`src/rtl/i2s_pkg.sv`:
```
// Shared types and helpers for the I2S transmit sequencer.
package i2s_pkg;

    localparam int SLOT_W           = 32;
    localparam int SAMPLE_W_DEFAULT = 16;

    typedef logic signed [SAMPLE_W_DEFAULT-1:0] sample_t;

    typedef enum logic {
        FETCH = 1'b0,
        HOLD  = 1'b1
    } seq_state_t;

    // Add two samples one bit wider than the inputs, then clamp to the sample range.
    function automatic sample_t sat_add(input sample_t a, input sample_t b);
        logic signed [SAMPLE_W_DEFAULT:0] sum;
        sample_t                          res;
        sum = {a[SAMPLE_W_DEFAULT-1], a} + {b[SAMPLE_W_DEFAULT-1], b};
        if (sum[SAMPLE_W_DEFAULT] != sum[SAMPLE_W_DEFAULT-1]) begin
            res = sum[SAMPLE_W_DEFAULT] ? {1'b1, {(SAMPLE_W_DEFAULT-1){1'b0}}}
                                        : {1'b0, {(SAMPLE_W_DEFAULT-1){1'b1}}};
        end else begin
            res = sum[SAMPLE_W_DEFAULT-1:0];
        end
        return res;
    endfunction

endpackage

```
`src/rtl/i2s_tx_sequencer_clk_gen.sv`:
```
// Bit clock and word-select generator: SCLK from a CLK divider, LRCLK every BITS_PER_CH SCLK periods.
module i2s_clk_gen #(
    parameter int SCLK_DIV    = 4,
    parameter int BITS_PER_CH = 32
) (
    input  logic                           clk,
    input  logic                           rst,
    output logic                           sclk,
    output logic                           lrclk,
    output logic [$clog2(BITS_PER_CH)-1:0] bit_cnt,
    output logic                           sclk_fall,
    output logic                           half_frame_start
);

    localparam int DW = (SCLK_DIV > 1) ? $clog2(SCLK_DIV) : 1;
    localparam int BW = $clog2(BITS_PER_CH);
    localparam logic [DW-1:0] DIV_LAST = DW'(SCLK_DIV - 1);
    localparam logic [BW-1:0] BIT_LAST = BW'(BITS_PER_CH - 1);

    logic [DW-1:0] div_cnt;
    logic          div_tc;

    assign div_tc           = (div_cnt == DIV_LAST);
    // Strobes describe what happens at the coming edge, so the sequencer can act in the same edge.
    assign sclk_fall        = div_tc & sclk;
    assign half_frame_start = sclk_fall & (bit_cnt == BIT_LAST);

    // Divider, SCLK toggle, bit counter on SCLK fall and LRCLK toggle on bit counter wrap.
    always_ff @(posedge clk) begin
        if (rst) begin
            div_cnt <= '0;
            sclk    <= 1'b0;
            lrclk   <= 1'b0;
            bit_cnt <= '0;
        end else begin
            div_cnt <= div_tc ? '0 : div_cnt + DW'(1);
            if (div_tc) begin
                sclk <= ~sclk;
            end
            if (sclk_fall) begin
                bit_cnt <= (bit_cnt == BIT_LAST) ? '0 : bit_cnt + BW'(1);
            end
            if (half_frame_start) begin
                lrclk <= ~lrclk;
            end
        end
    end

endmodule

```
`src/rtl/i2s_tx_sequencer.sv`:
```
// I2S transmit sequencer: per half-frame fetches a music and optional SFX sample, mixes with
// saturation, left-justifies into the 32-bit slot and substitutes silence on a missed deadline.
module i2s_tx_sequencer
    import i2s_pkg::*;
#(
    parameter int SCLK_DIV    = 4,
    parameter int BITS_PER_CH = 32,
    parameter int SAMPLE_W    = SAMPLE_W_DEFAULT
) (
    input  logic                       CLK,
    input  logic                       Reset,
    input  logic                       enable,
    input  logic signed [SAMPLE_W-1:0] music_data,
    input  logic                       music_valid,
    output logic                       music_ready,
    input  logic signed [SAMPLE_W-1:0] sfx_data,
    input  logic                       sfx_valid,
    output logic                       sfx_ready,
    output logic                       req_chan,
    output logic                       SCLK,
    output logic                       LRCLK,
    output logic [SLOT_W-1:0]          DIN,
    output logic [15:0]                underrun_count
);

    localparam int BW = $clog2(BITS_PER_CH);
    // Fetching is allowed only while bit_cnt < BITS_PER_CH-2; the deadline edge is the SCLK fall
    // that moves bit_cnt onto BITS_PER_CH-2.
    localparam logic [BW-1:0] FETCH_LIMIT = BW'(BITS_PER_CH - 2);
    localparam logic [BW-1:0] DL_BIT      = BW'(BITS_PER_CH - 3);

    logic [BW-1:0] bit_cnt;
    logic          sclk_fall;
    logic          half_frame_start;

    seq_state_t    state, state_nxt;
    logic          ready_q, ready_nxt;
    logic [SLOT_W-1:0] din_nxt;
    logic [15:0]   count_nxt;
    logic          transfer;
    logic          deadline;
    sample_t       mix;

    i2s_clk_gen #(
        .SCLK_DIV    (SCLK_DIV),
        .BITS_PER_CH (BITS_PER_CH)
    ) u_clk_gen (
        .clk              (CLK),
        .rst              (Reset),
        .sclk             (SCLK),
        .lrclk            (LRCLK),
        .bit_cnt          (bit_cnt),
        .sclk_fall        (sclk_fall),
        .half_frame_start (half_frame_start)
    );

    // Right word is loaded while LRCLK=0, left word while LRCLK=1.
    assign req_chan    = ~LRCLK;
    // Ready is registered; mute and reset gate it so no handshake can complete in those cycles.
    assign music_ready = ready_q & enable & ~Reset;
    assign sfx_ready   = music_ready & music_valid & sfx_valid;
    assign transfer    = music_ready & music_valid;
    assign deadline    = sclk_fall & (bit_cnt == DL_BIT);
    assign mix         = sat_add(sample_t'(music_data), sfx_valid ? sample_t'(sfx_data) : sample_t'(0));

    // Next-state, ready, slot word and underrun counter decisions.
    always_comb begin
        state_nxt = state;
        ready_nxt = 1'b0;
        din_nxt   = DIN;
        count_nxt = underrun_count;
        if (!enable) begin
            state_nxt = HOLD;
            din_nxt   = '0;
        end else if (state == FETCH) begin
            if (transfer) begin
                din_nxt   = {mix, {(SLOT_W-SAMPLE_W_DEFAULT){1'b0}}};
                state_nxt = HOLD;
            end else if (deadline) begin
                din_nxt   = '0;
                count_nxt = (underrun_count == 16'hFFFF) ? underrun_count : underrun_count + 16'd1;
                state_nxt = HOLD;
            end else begin
                ready_nxt = (bit_cnt < FETCH_LIMIT);
            end
        end
        // Every LRCLK toggle opens a new fetch window for the other channel.
        if (half_frame_start) begin
            state_nxt = FETCH;
            ready_nxt = 1'b0;
        end
    end

    // Sequencer state, ready flag, slot word and underrun counter registers.
    always_ff @(posedge CLK) begin
        if (Reset) begin
            state          <= FETCH;
            ready_q        <= 1'b0;
            DIN            <= '0;
            underrun_count <= '0;
        end else begin
            state          <= state_nxt;
            ready_q        <= ready_nxt;
            DIN            <= din_nxt;
            underrun_count <= count_nxt;
        end
    end

endmodule

```
`config.mk`:
```
export PLATFORM = asap7
export DESIGN_NAME = i2s_tx_sequencer
export DESIGN_NICKNAME = d
export VERILOG_FILES = /design/src/rtl/i2s_pkg.sv /design/src/rtl/i2s_tx_sequencer_clk_gen.sv /design/src/rtl/i2s_tx_sequencer.sv
export SDC_FILE = /design/constraint.sdc
export NUM_CORES = 1
export LEC_CHECK = 0
export ABC_AREA = 1
export BUFFER_PORTS_ARGS = -buffer_cell BUFx2_ASAP7_75t_R
export CORE_UTILIZATION = 60
export CORNER = TC
export DETAILED_ROUTE_END_ITERATION = 10
export PLACE_DENSITY = 0.91
export REMOVE_ABC_BUFFERS = 1
export SLEW_MARGIN = 20
export SYNTH_ARGS = -nofsm -noshare
export SYNTH_HDL_FRONTEND = slang
export SYNTH_SLANG_ARGS = --single-unit
export TNS_END_PERCENT = 10
```
`constraint.sdc`:
```
# times in ps, capacitances in fF
create_clock -name CLK -period 710 [get_ports CLK]
set_input_delay 142 -clock CLK [delete_from_list [all_inputs] [get_ports CLK]]
set_output_delay 142 -clock CLK [all_outputs]
set_load 5 [all_outputs]
```
==> results of run 1 <==
==> worst paths after layout <==
check / from / endpoint / slack, ps / depth (start not counted)
min: underrun_count[13]$_SDFFE_PP0P_ / underrun_count[13]$_SDFFE_PP0P_ / 53 / 1
min reg2reg: underrun_count[13]$_SDFFE_PP0P_ / underrun_count[13]$_SDFFE_PP0P_ / 53 / 1
max: sfx_valid / DIN[22]$_SDFFE_PP0P_ / 99 / 15
max reg2reg: u_clk_gen.div_cnt[0]$_SDFF_PP0_ / DIN[22]$_SDFFE_PP0P_ / 321 / 8
==> state kept, by name, indices dropped and copies added (netlist names) <==
register	cells
DIN	16
u_clk_gen.bit_cnt	5
u_clk_gen.lrclk	1
state	1
ready_q	1
u_clk_gen.sclk	1
underrun_count	16
u_clk_gen.div_cnt	2
==> metal layers <==
metal,part of all wire,wire length (µm)
M7,0,0
M6,0,0
M5,0.051,44
M4,0.088,76
M3,0.50,430
M2,0.36,314
==> power groups by stage <==
stage	clock, µW	sequential [µW]	combinational, µW
6_report	33.2	72.7	40.7
3_5_place_dp	0	76.0	40.7
5_1_grt	35.5	72.7	42.8
4_1_cts	33.6	72.7	40.7
3_3_place_gp	0	76.0	40.1
2_1_floorplan	0	75.9	31.6
==> logic make-up after synthesis <==
kind of cell,Yosys count
and+or+nand+nor,159
AOI/OAI and AO/OA,120
buffers and inverters,120
DFF,43
xor gates and xnor gates,6
adders and majority gates,2
other,1
==> synthesized netlist by cell type, drive strengths merged <==
cell and number:
OR4 3, OR3 10, NOR3 1, AND2 16
OAI21 26, OAI22 1, NOR2 44, AND3 25
XOR2 4, OA21 7, OR5 1, OR2 2
BUF 28, AND4 2, NAND3 11, TIELO 1
FA 2, AOI221 7, NAND2 44, DFFHQN 43
XNOR2 2, AO21 29, AOI21 50, INV 92
==> stage by stage <==
stage | std cells | instance area [µm²] | hold slack (ps) | total power [µW]
after global placement | 578 | 55.5 | 53.4 | 116
after floorplan | 438 | 48.1 | 51.4 | 108
final | 586 | 56.0 | 53.2 | 147
after global routing | 586 | 56.0 | 56.2 | 151
after detailed placement | 578 | 55.5 | 54.2 | 117
after CTS | 586 | 56.0 | 52.5 | 147
==> final cells by class <==
| type | count | area, µm² |
|---|---|---|
| multi-input cells | 287 | 30.8 |
| well taps | 66 | 1.92 |
| tie cells | 16 | 0.700 |
| inverters | 92 | 4.13 |
| clock inverters | 2 | 0.146 |
| flip-flops and latches | 43 | 12.5 |
| repair buffers | 74 | 5.41 |
| clock buffers | 6 | 0.437 |
| fillers | 449 | 24.8 |
==> results by group, run 1 <==
Run status
  – Status: finished, final reports clean

Route
  – First DRT Iteration DRCs: 51
  – WL/cell: 1.48 µm
  – Drt drc: 0
  – Vias: 3662
  – Drt pass-1 iters: 4
  – Routed vias/inst: 6.25
  – Final WL: 865 µm
  – Antenna Violating Nets Remaining: 0

Hold path
  – Hold Crit Class: flop to flop

Clock network
  – # Post-CTS Setup Buffers: 0
  – H-tree depth: 2
  – Cts bufs inserted: 5
  – Clock sink count: 43
  – Root buffer cell: BUFx2
  – Post-CTS Resized: 0
  – CTS max path bufs: 2
  – Clk Latency, worst-skew pair: 56 ps
  – # hold bufs at CTS: 0
  – Reg clk slew, reported paths: 43 ps
  – CTS tree: built

Power
  – Clock power frac: 0.227
  – Switch Pwr: 51.0 µW
  – Pleak: 0.0461 µW
  – Comb pwr share: 0.278
  – Reg power frac: 0.496
  – Switch share: 0.348
  – VDD IR max: 0.840 mV
  – Internal power: 95.6 µW
  – PwrDens: 2620 mW/mm²

Cells and area
  – # diodes: 0
  – Share of cells above drive strength 1: 0.252
  – Most frequent cells in the layout: 86 x INVx1, 79 x BUFx2, 50 x AOI21x1, 43 x DFFHQNx1, 41 x NAND2x1
  – Final Core Density: 0.693
  – Most common cell after layout, fill and taps aside: INVx1
  – P&R area growth vs syn: 12.4%
  – Final net count: 558

Worst setup path
  – Worst path buffer plus inverter count: 3
  – WP data arrival: 647 ps
  – Crit-path max cell delay: 64 ps
  – Type of the worst setup path: input port to flop
  – Worst path slowest cell: FAx1
  – Critical path launch point type: input port
  – Top cell by count, worst path: AO21x1
  – Cells along the critical path: BUFx2, BUFx3, AOI21x1, NOR2x1, NAND2x1, NOR2x1, AOI21x1, OAI21x1, AO21x1, FAx1, AO21x1, INVx1, OAI21x1, AO21x1, AOI221x1
  – WP data required: 746 ps
  – Top fanout value on the critical path: 24
  – CP delay by family, top: compound AO/OA/AOI/OAI gates
  – Crit end category: flop

Logic synthesis
  – #FFs+latches synth: 43
  – Synth area leaders: DFFHQNx1 25%, AOI21x1 12%, INVx1 7.5%
  – Simple-gate share of the synthesized area: 0.315
  – Sequential share of the synthesized area: 0.251
  – Main combinational cell family by area after synthesis: simple AND/OR/NAND/NOR gates
  – Synth unique cells: 34
  – Post-synthesis xor/xnor area fraction: 0.0196
  – Post-synthesis average cell area: 0.111 µm²
  – Syn Inst Count: 451
  – Synthesized area: 49.9 µm²
  – Area share of the largest cell type after synthesis: 0.251
  – Synth area leader: DFFHQNx1
  – Complex-gate fraction of the synthesized area: 0.274
  – Adder-cell area share of the yosys netlist: 0.00818
  – Synth warnings: 1

Timing
  – Worst Slack Setup Final: 99.3 ps
  – Total negative setup slack: 0 ps
  – Fin. Hold Viols: 0
  – RSZ-0062 raised after global routing: false
  – Relative slew slack: 0.474
  – Max Clock Freq: 1640 MHz
  – Fin crit share: 0.860
  – Setup violations, final: 0
  – Final Max Slew Viols: 0
  – Clk_skew: 7.08 ps
  – Post-layout min period: 611 ps
  – Worst slew pin tran: 168 ps

Placed design
  – HPWL after DPL: 752 µm
  – Port Buffers: 73
  – Setup WS pre-CTS: 48.3 ps
  – Gpl congestion: 0.537

Global routing
  – Remaining Overflow, GRT: 0
  – Most used routing layer: M2
  – Vias in the first global route: 3626
  – GR Util M3: 0.181
  – First-pass GRT wire length: 1480 µm
  – Grt M2 use: 0.190
  – Gr usage total: 0.0878
  – Pin count of the biggest net entering global routing: 25
  – M4 usage: 0.0242

Floorplanning
  – Die Wd: 11.1 µm
  – Core area: 80.8 µm²
  – Io pins: 90
  – Die Height: 11.1 µm
  – Die area: 124 µm²
  – Row count: 33
  – Starting Density: 0.617

Flow run
  – Max cap viols: 0
Note: power is estimated with default switching activity, not from simulation.
==> run 2: changes to the inputs <==
--- a/config.mk
+++ b/config.mk
@@ -7,10 +7,10 @@
 export LEC_CHECK = 0
 export ABC_AREA = 1
 export BUFFER_PORTS_ARGS = -buffer_cell BUFx2_ASAP7_75t_R
-export CORE_UTILIZATION = 60
+export CORE_UTILIZATION = 56
 export CORNER = TC
 export DETAILED_ROUTE_END_ITERATION = 10
-export PLACE_DENSITY = 0.91
+export PLACE_DENSITY = 0.86
 export REMOVE_ABC_BUFFERS = 1
 export SLEW_MARGIN = 20
 export SYNTH_ARGS = -nofsm -noshare
==> constraint.sdc (replaced) <==
# times in ps, capacitances in fF
create_clock -name CLK -period 690 [get_ports CLK]
set_input_delay 138 -clock CLK [delete_from_list [all_inputs] [get_ports CLK]]
set_output_delay 138 -clock CLK [all_outputs]
set_load 5 [all_outputs]
==> run 2 against run 1 <==
Effect of this change:
- critical path depth is the same
- sequential share of layout area fell by 0.075 points
- utilization fell by 4.1 points
- non-clock buffer count did not move
- total power grew 6.3%
- highest routed layer unchanged
==> results by group, run 2 (synthesized netlist as in run 1, its figures left out) <==
Clock network
  – CTS max path bufs: 2 (unchanged)
  – CTS tree: built
  – Clk Latency, worst-skew pair: 55 ps (about the same)
  – Post-CTS Resized: 0 (unchanged)
  – # hold bufs at CTS: 0 (unchanged)
  – Root buffer cell: BUFx2
  – H-tree depth: 2 (unchanged)
  – # Post-CTS Setup Buffers: 0 (unchanged)
  – Reg clk slew, reported paths: 38 ps (-5 ps)
  – Clock sink count: 43 (unchanged)
  – Cts bufs inserted: 5 (unchanged)

Power
  – PwrDens: 2770 mW/mm² (+5.9%)
  – Comb pwr share: 0.268 (-0.010)
  – Internal power: 105 µW (+9.4%)
  – VDD IR max: 1.10 mV (+31%)
  – Clock power frac: 0.252 (+0.025)
  – Total power: 156 µW (+6.3%)
  – Switch Pwr: 51.1 µW (+0.34%)
  – Reg power frac: 0.480 (-0.016)
  – Switch share: 0.328 (-0.0194)
  – Pleak: 0.0463 µW (+0.48%)

Worst setup path
  – Reg2Reg Depth: 8 (unchanged)
  – Type of the worst setup path: input port to flop
  – WP data required: 727 ps (-20 ps)
  – WP data arrival: 640 ps (-7 ps)
  – R2r startpoint: u_clk_gen.div_cnt[0]$_SDFF_PP0_
  – Crit end category: flop
  – Critical path launch point type: input port
  – Top fanout value on the critical path: 24 (unchanged)
  – Worst r2r dst: DIN[22]$_SDFFE_PP0P_
  – Reg2reg setup slack: 295 ps (-27 ps)

Route
  – First DRT Iteration DRCs: 63 (+24%)
  – Final WL: 867 µm (+0.23%)
  – Drt drc: 0 (unchanged)
  – DR WL M3: 439 µm (+2.1%)
  – Vias: 3668 (+0.16%)
  – Drt pass-1 iters: 4 (unchanged)
  – Routed length on M4: 64 µm (-16%)
  – Routed vias/inst: 6.24 (-0.18%)
  – Antenna Violating Nets Remaining: 0 (unchanged)
  – WL/cell: 1.47 µm (-0.11%)
  – M2 WL: 321 µm (+2.2%)

Global routing
  – Remaining Overflow, GRT: 0 (unchanged)
  – Pin count of the biggest net entering global routing: 25 (unchanged)
  – First-pass GRT wire length: 1520 µm (+2.8%)
  – Vias in the first global route: 3686 (+1.7%)
  – Gr usage total: 0.0834 (-0.00437)

Hold path
  – Hold Crit Class: flop to flop
  – Hold Crit Start: underrun_count[13]$_SDFFE_PP0P_
  – Endpoint, Worst Hold: underrun_count[13]$_SDFFE_PP0P_
  – Hold depth: 1 (unchanged)

Timing
  – Total negative setup slack: 0 ps (unchanged)
  – Post-layout min period: 604 ps
  – Worst slew pin tran: 170 ps (+1.68 ps)
  – Final Max Slew Viols: 0 (unchanged)
  – RSZ-0062 raised after global routing: false
  – Setup violations, final: 0 (unchanged)
  – Max Clock Freq: 1660 MHz
  – Clk_skew: 5.51 ps (-1.57 ps)
  – Fin. Hold Viols: 0 (unchanged)
  – Fin crit share: 0.875
  – Relative slew slack: 0.469 (-0.00527)

Cells and area
  – # diodes: 0 (unchanged)
  – Most common cell after layout, fill and taps aside: INVx1
  – Final net count: 558 (unchanged)
  – P&R area growth vs syn: 12.7%
  – Design area: 56.2 µm² (+0.34%)
  – Final Core Density: 0.652 (-0.0414)
  – Share of cells above drive strength 1: 0.252 (unchanged)
  – Top Registers: DIN: 16 flops, underrun_count: 16 flops, u_clk_gen.bit_cnt: 5 flops
  – Most frequent cells in the layout: 86 x INVx1, 80 x BUFx2, 50 x AOI21x1, 43 x DFFHQNx1, 41 x NAND2x1

Floorplanning
  – Core area: 86.3 µm² (+6.7%)
  – Row count: 34 (+3.0%)
  – Io pins: 90 (unchanged)
  – Die area: 131 µm² (+5.8%)
  – Die Height: 11.4 µm (+2.9%)
  – Starting Density: 0.578 (-0.0388)
  – Die Wd: 11.4 µm (+2.9%)

Run status
  – Status: finished, final reports clean

Placed design
  – Gpl congestion: 0.510 (-5.0%)
  – Port Buffers: 73 (unchanged)
  – HPWL after DPL: 746 µm (-0.85%)
  – Placement Cell Area: 55.5 µm² (+0.11%)

Flow run
  – Max cap viols: 0 (unchanged)
-- run 2: changes by cell type in the layout (fill, tap and decap cells not counted), sizes merged --
cell,before,now
BUF,80,82
INV,94,92
-- run 2: layer usage --
layer | track usage | vias up | share of wire
M5 | 0.0283 | 0 | 0.048
M6 | 0 | 0 | 0
M4 | 0.0225 | 51 | 0.074
M2 | 0.172 | 1906 | 0.37
M7 | 0 | - | 0
M3 | 0.180 | 170 | 0.51
M1 | - | 1541 | -
-- run 2: worst max path at each step --
stage	to	startpoint	slack (ps)	cells after the start
6_report	DIN[22]$_SDFFE_PP0P_	sfx_valid	86	15
5_1_grt	DIN[22]$_SDFFE_PP0P_	sfx_valid	63	15
4_1_cts	DIN[22]$_SDFFE_PP0P_	sfx_valid	88	15
3_5_place_dp	DIN[23]$_SDFFE_PP0P_	sfx_valid	35	15
3_3_place_gp	DIN[23]$_SDFFE_PP0P_	sfx_valid	49	15
2_1_floorplan	DIN[23]$_SDFFE_PP0P_	music_data[12]	164	13
-- run 2: metrics by stage --
stage	instances	setup WS [ps]	hold WS (ps)
after global placement	580	48.9	52.7
after global routing	588	63.2	53.2
final	588	86.2	51.5
after detailed placement	580	34.9	53.2
after CTS	588	87.8	51.4
after floorplan	438	164	51.4
-- run 2: cell type report --
cell class | count | area (µm²)
Fill cell | 475 | 30.0
Tie cell | 16 | 0.700
Sequential cell | 43 | 12.5
Clock buffer | 8 | 0.714
Tap cell | 68 | 1.98
Timing Repair Buffer | 74 | 5.41
Multi-Input combinational cell | 287 | 30.8
Inverter | 92 | 4.13
-- run 2: power groups by stage --
stage / clock network, µW / registers [µW] / logic, µW
5_1_grt: 41.6 / 74.8 / 44.0
3_3_place_gp: 0 / 78.2 / 41.3
4_1_cts: 39.4 / 74.8 / 41.8
6_report: 39.2 / 74.8 / 41.7
2_1_floorplan: 0 / 78.1 / 32.5
3_5_place_dp: 0 / 78.2 / 41.8
-- run 2: critical path: stages --
cell      delay, ps
BUFx2            57
BUFx3            48
AOI21x1          15
NOR2x1           26
NAND2x1          28
NOR2x1           21
AOI21x1          21
OAI21x1          18
AO21x1           28
FAx1             63
AO21x1           64
INVx1            45
OAI21x1          17
AO21x1           26
AOI221x1         16
==> run 3: changes to the inputs <==
==> constraint.sdc (replaced) <==
# times in ps, capacitances in fF
create_clock -name CLK -period 690 [get_ports CLK]
set_input_delay 103.5 -clock CLK [delete_from_list [all_inputs] [get_ports CLK]]
set_output_delay 103.5 -clock CLK [all_outputs]
set_load 5 [all_outputs]
==> run 3 against run 2 <==
Effect of this change:
- register-to-register slack improved by 2 ps
- clock power barely moved
- die area did not move
- final cell count did not move
- setup slack improved by 34 ps
- combinational power barely moved
==> results by group, run 3 (synthesized netlist as in run 1, its figures left out) <==
Run status
  – Status: finished, final reports clean

Cells and area
  – Share of cells above drive strength 1: 0.252 (unchanged)
  – P&R area growth vs syn: 12.7% (unchanged)
  – Final net count: 558 (unchanged)
  – Most common cell after layout, fill and taps aside: INVx1
  – # diodes: 0 (unchanged)
  – Layout fillers: 477 (+0.42%)
  – Most frequent cells in the layout: 86 x INVx1, 80 x BUFx2, 50 x AOI21x1, 43 x DFFHQNx1, 41 x NAND2x1
  – Top Registers: DIN: 16 flops, underrun_count: 16 flops, u_clk_gen.bit_cnt: 5 flops
  – Fin cells: 588 (unchanged)

Global routing
  – Pin count of the biggest net entering global routing: 25 (unchanged)
  – Vias in the first global route: 3660 (-0.71%)
  – Gr usage total: 0.0830 (-0.000431)
  – First-pass GRT wire length: 1500 µm (-1.6%)
  – Remaining Overflow, GRT: 0 (unchanged)

Worst setup path
  – Crit end category: flop
  – WP data arrival: 606 ps (-35 ps)
  – Top fanout value on the critical path: 24 (unchanged)
  – Worst path slowest cell: FAx1
  – WP data required: 726 ps (about the same)
  – Crit-path max cell delay: 63 ps (about the same)
  – Type of the worst setup path: input port to flop
  – Critical path launch point type: input port
  – Top cell by count, worst path: AO21x1
  – Cells along the critical path: BUFx2, BUFx3, AOI21x1, NOR2x1, NAND2x1, NOR2x1, AOI21x1, OAI21x1, AO21x1, FAx1, AO21x1, INVx1, OAI21x1, AO21x1, AOI221x1

Power
  – VDD IR max: 1.19 mV (+8.1%)
  – Pleak: 0.0463 µW (unchanged)
  – PwrDens: 2770 mW/mm² (+0.14%)

Route
  – Vias: 3633 (-0.95%)
  – Final WL: 857 µm (-1.2%)
  – Top Metal Used: M5
  – Antenna Violating Nets Remaining: 0 (unchanged)
  – DR WL M3: 441 µm (+0.46%)
  – Drt pass-1 iters: 3 (-1)
  – Drt drc: 0 (unchanged)
  – WL/cell: 1.46 µm (-1.2%)
  – First DRT Iteration DRCs: 67 (+6.3%)
  – M2 WL: 311 µm (-3.1%)
  – Routed vias/inst: 6.18 (-0.95%)
  – Routed length on M4: 65 µm (+1.6%)

Timing
  – RSZ-0062 raised after global routing: false
  – Fin. Hold Viols: 0 (unchanged)
  – Setup violations, final: 0 (unchanged)
  – Total negative setup slack: 0 ps (unchanged)
  – Relative slew slack: 0.465 (-0.00441)
  – Post-layout min period: 570 ps (-34.1 ps)
  – Max Clock Freq: 1760 MHz (+6.0%)
  – Worst slew pin tran: 171 ps (+1.41 ps)
  – Clk_skew: 6.14 ps (+0.637 ps)
  – Fin crit share: 0.826 (-0.0494)
  – Final Max Slew Viols: 0 (unchanged)

Floorplanning
  – Die area: 131 µm² (unchanged)
  – Core area: 86.3 µm² (unchanged)
  – Die Wd: 11.4 µm (unchanged)
  – Io pins: 90 (unchanged)
  – Row count: 34 (unchanged)
  – Die Height: 11.4 µm (unchanged)
  – Starting Density: 0.578 (unchanged)

Placed design
  – Placed insts: 580 (unchanged)
  – Port Buffers: 73 (unchanged)
  – HPWL after DPL: 746 µm (about the same)
  – Gpl congestion: 0.511 (about the same)

Clock network
  – Post-CTS Resized: 0 (unchanged)
  – Root buffer cell: BUFx2
  – # Post-CTS Setup Buffers: 0 (unchanged)
  – CTS max path bufs: 2 (unchanged)
  – Cts bufs inserted: 5 (unchanged)
  – H-tree depth: 2 (unchanged)
  – CTS tree: built
  – Clk Latency, worst-skew pair: 55 ps (about the same)
  – Clock sink count: 43 (unchanged)
  – Reg clk slew, reported paths: 37 ps (about the same)
  – # hold bufs at CTS: 0 (unchanged)

Flow run
  – Max cap viols: 0 (unchanged)

Hold path
  – Hold Crit Class: flop to flop
==> run 3: metal layers <==
layer  track usage  vias to the layer above
M1               -                     1541
M2           0.171                     1860
M3           0.180                      180
M4          0.0237                       52
M5          0.0261                        0
M6               0                        0
M7               0                        -
==> run 3: worst paths after layout <==
check	to	cells past startpoint	slack [ps]	startpoint
worst min-delay path	underrun_count[13]$_SDFFE_PP0P_	1	51	underrun_count[13]$_SDFFE_PP0P_
worst max register to register	DIN[22]$_SDFFE_PP0P_	8	296	u_clk_gen.div_cnt[0]$_SDFF_PP0_
worst min register to register	underrun_count[13]$_SDFFE_PP0P_	1	51	underrun_count[13]$_SDFFE_PP0P_
worst max-delay path	DIN[22]$_SDFFE_PP0P_	15	120	sfx_valid
==> run 3: stage by stage <==
| stage | util | power, µW | worst slack [ps] | area [µm²] | hold WS, ps |
|---|---|---|---|---|---|
| 6_report | 0.652 | 156 | 120 | 56.2 | 51.4 |
| 5_1_grt | 0.652 | 160 | 102 | 56.2 | 53.1 |
| 4_1_cts | 0.652 | 156 | 123 | 56.2 | 51.5 |
| 3_5_place_dp | 0.644 | 120 | 70.1 | 55.5 | 53.2 |
| 3_3_place_gp | 0.644 | 119 | 83.4 | 55.5 | 52.7 |
| 2_1_floorplan | - | 111 | 199 | 48.1 | 51.4 |
==> run 3: layout make-up <==
cell class,instances,area [µm²],share of cell area
clock buffers,8,0.714,0.0127
well taps,68,1.98,0.0353
repair buffers,74,5.41,0.0962
multi-input cells,287,30.8,0.547
tie cells,16,0.700,0.0124
inverters,92,4.13,0.0734
flip-flops and latches,43,12.5,0.223
==> run 3: worst max-delay path, delay by kind of cell <==
family	cells	cell delay, ps
buffers and inverters	3	150
adder cells (fa/ha/maj)	1	63
AND/OR/NAND/NOR	3	75
AO/OA/AOI/OAI	8	205
==> run 3: report_power, final <==
| part | total, µW | internal [µW] | switching [µW] |
|---|---|---|---|
| clock network | 39.5 | 16.3 | 23.2 |
| registers | 74.8 | 74.0 | 0.772 |
| logic | 41.7 | 14.3 | 27.4 |
| total | 156 | 105 | 51.4 |
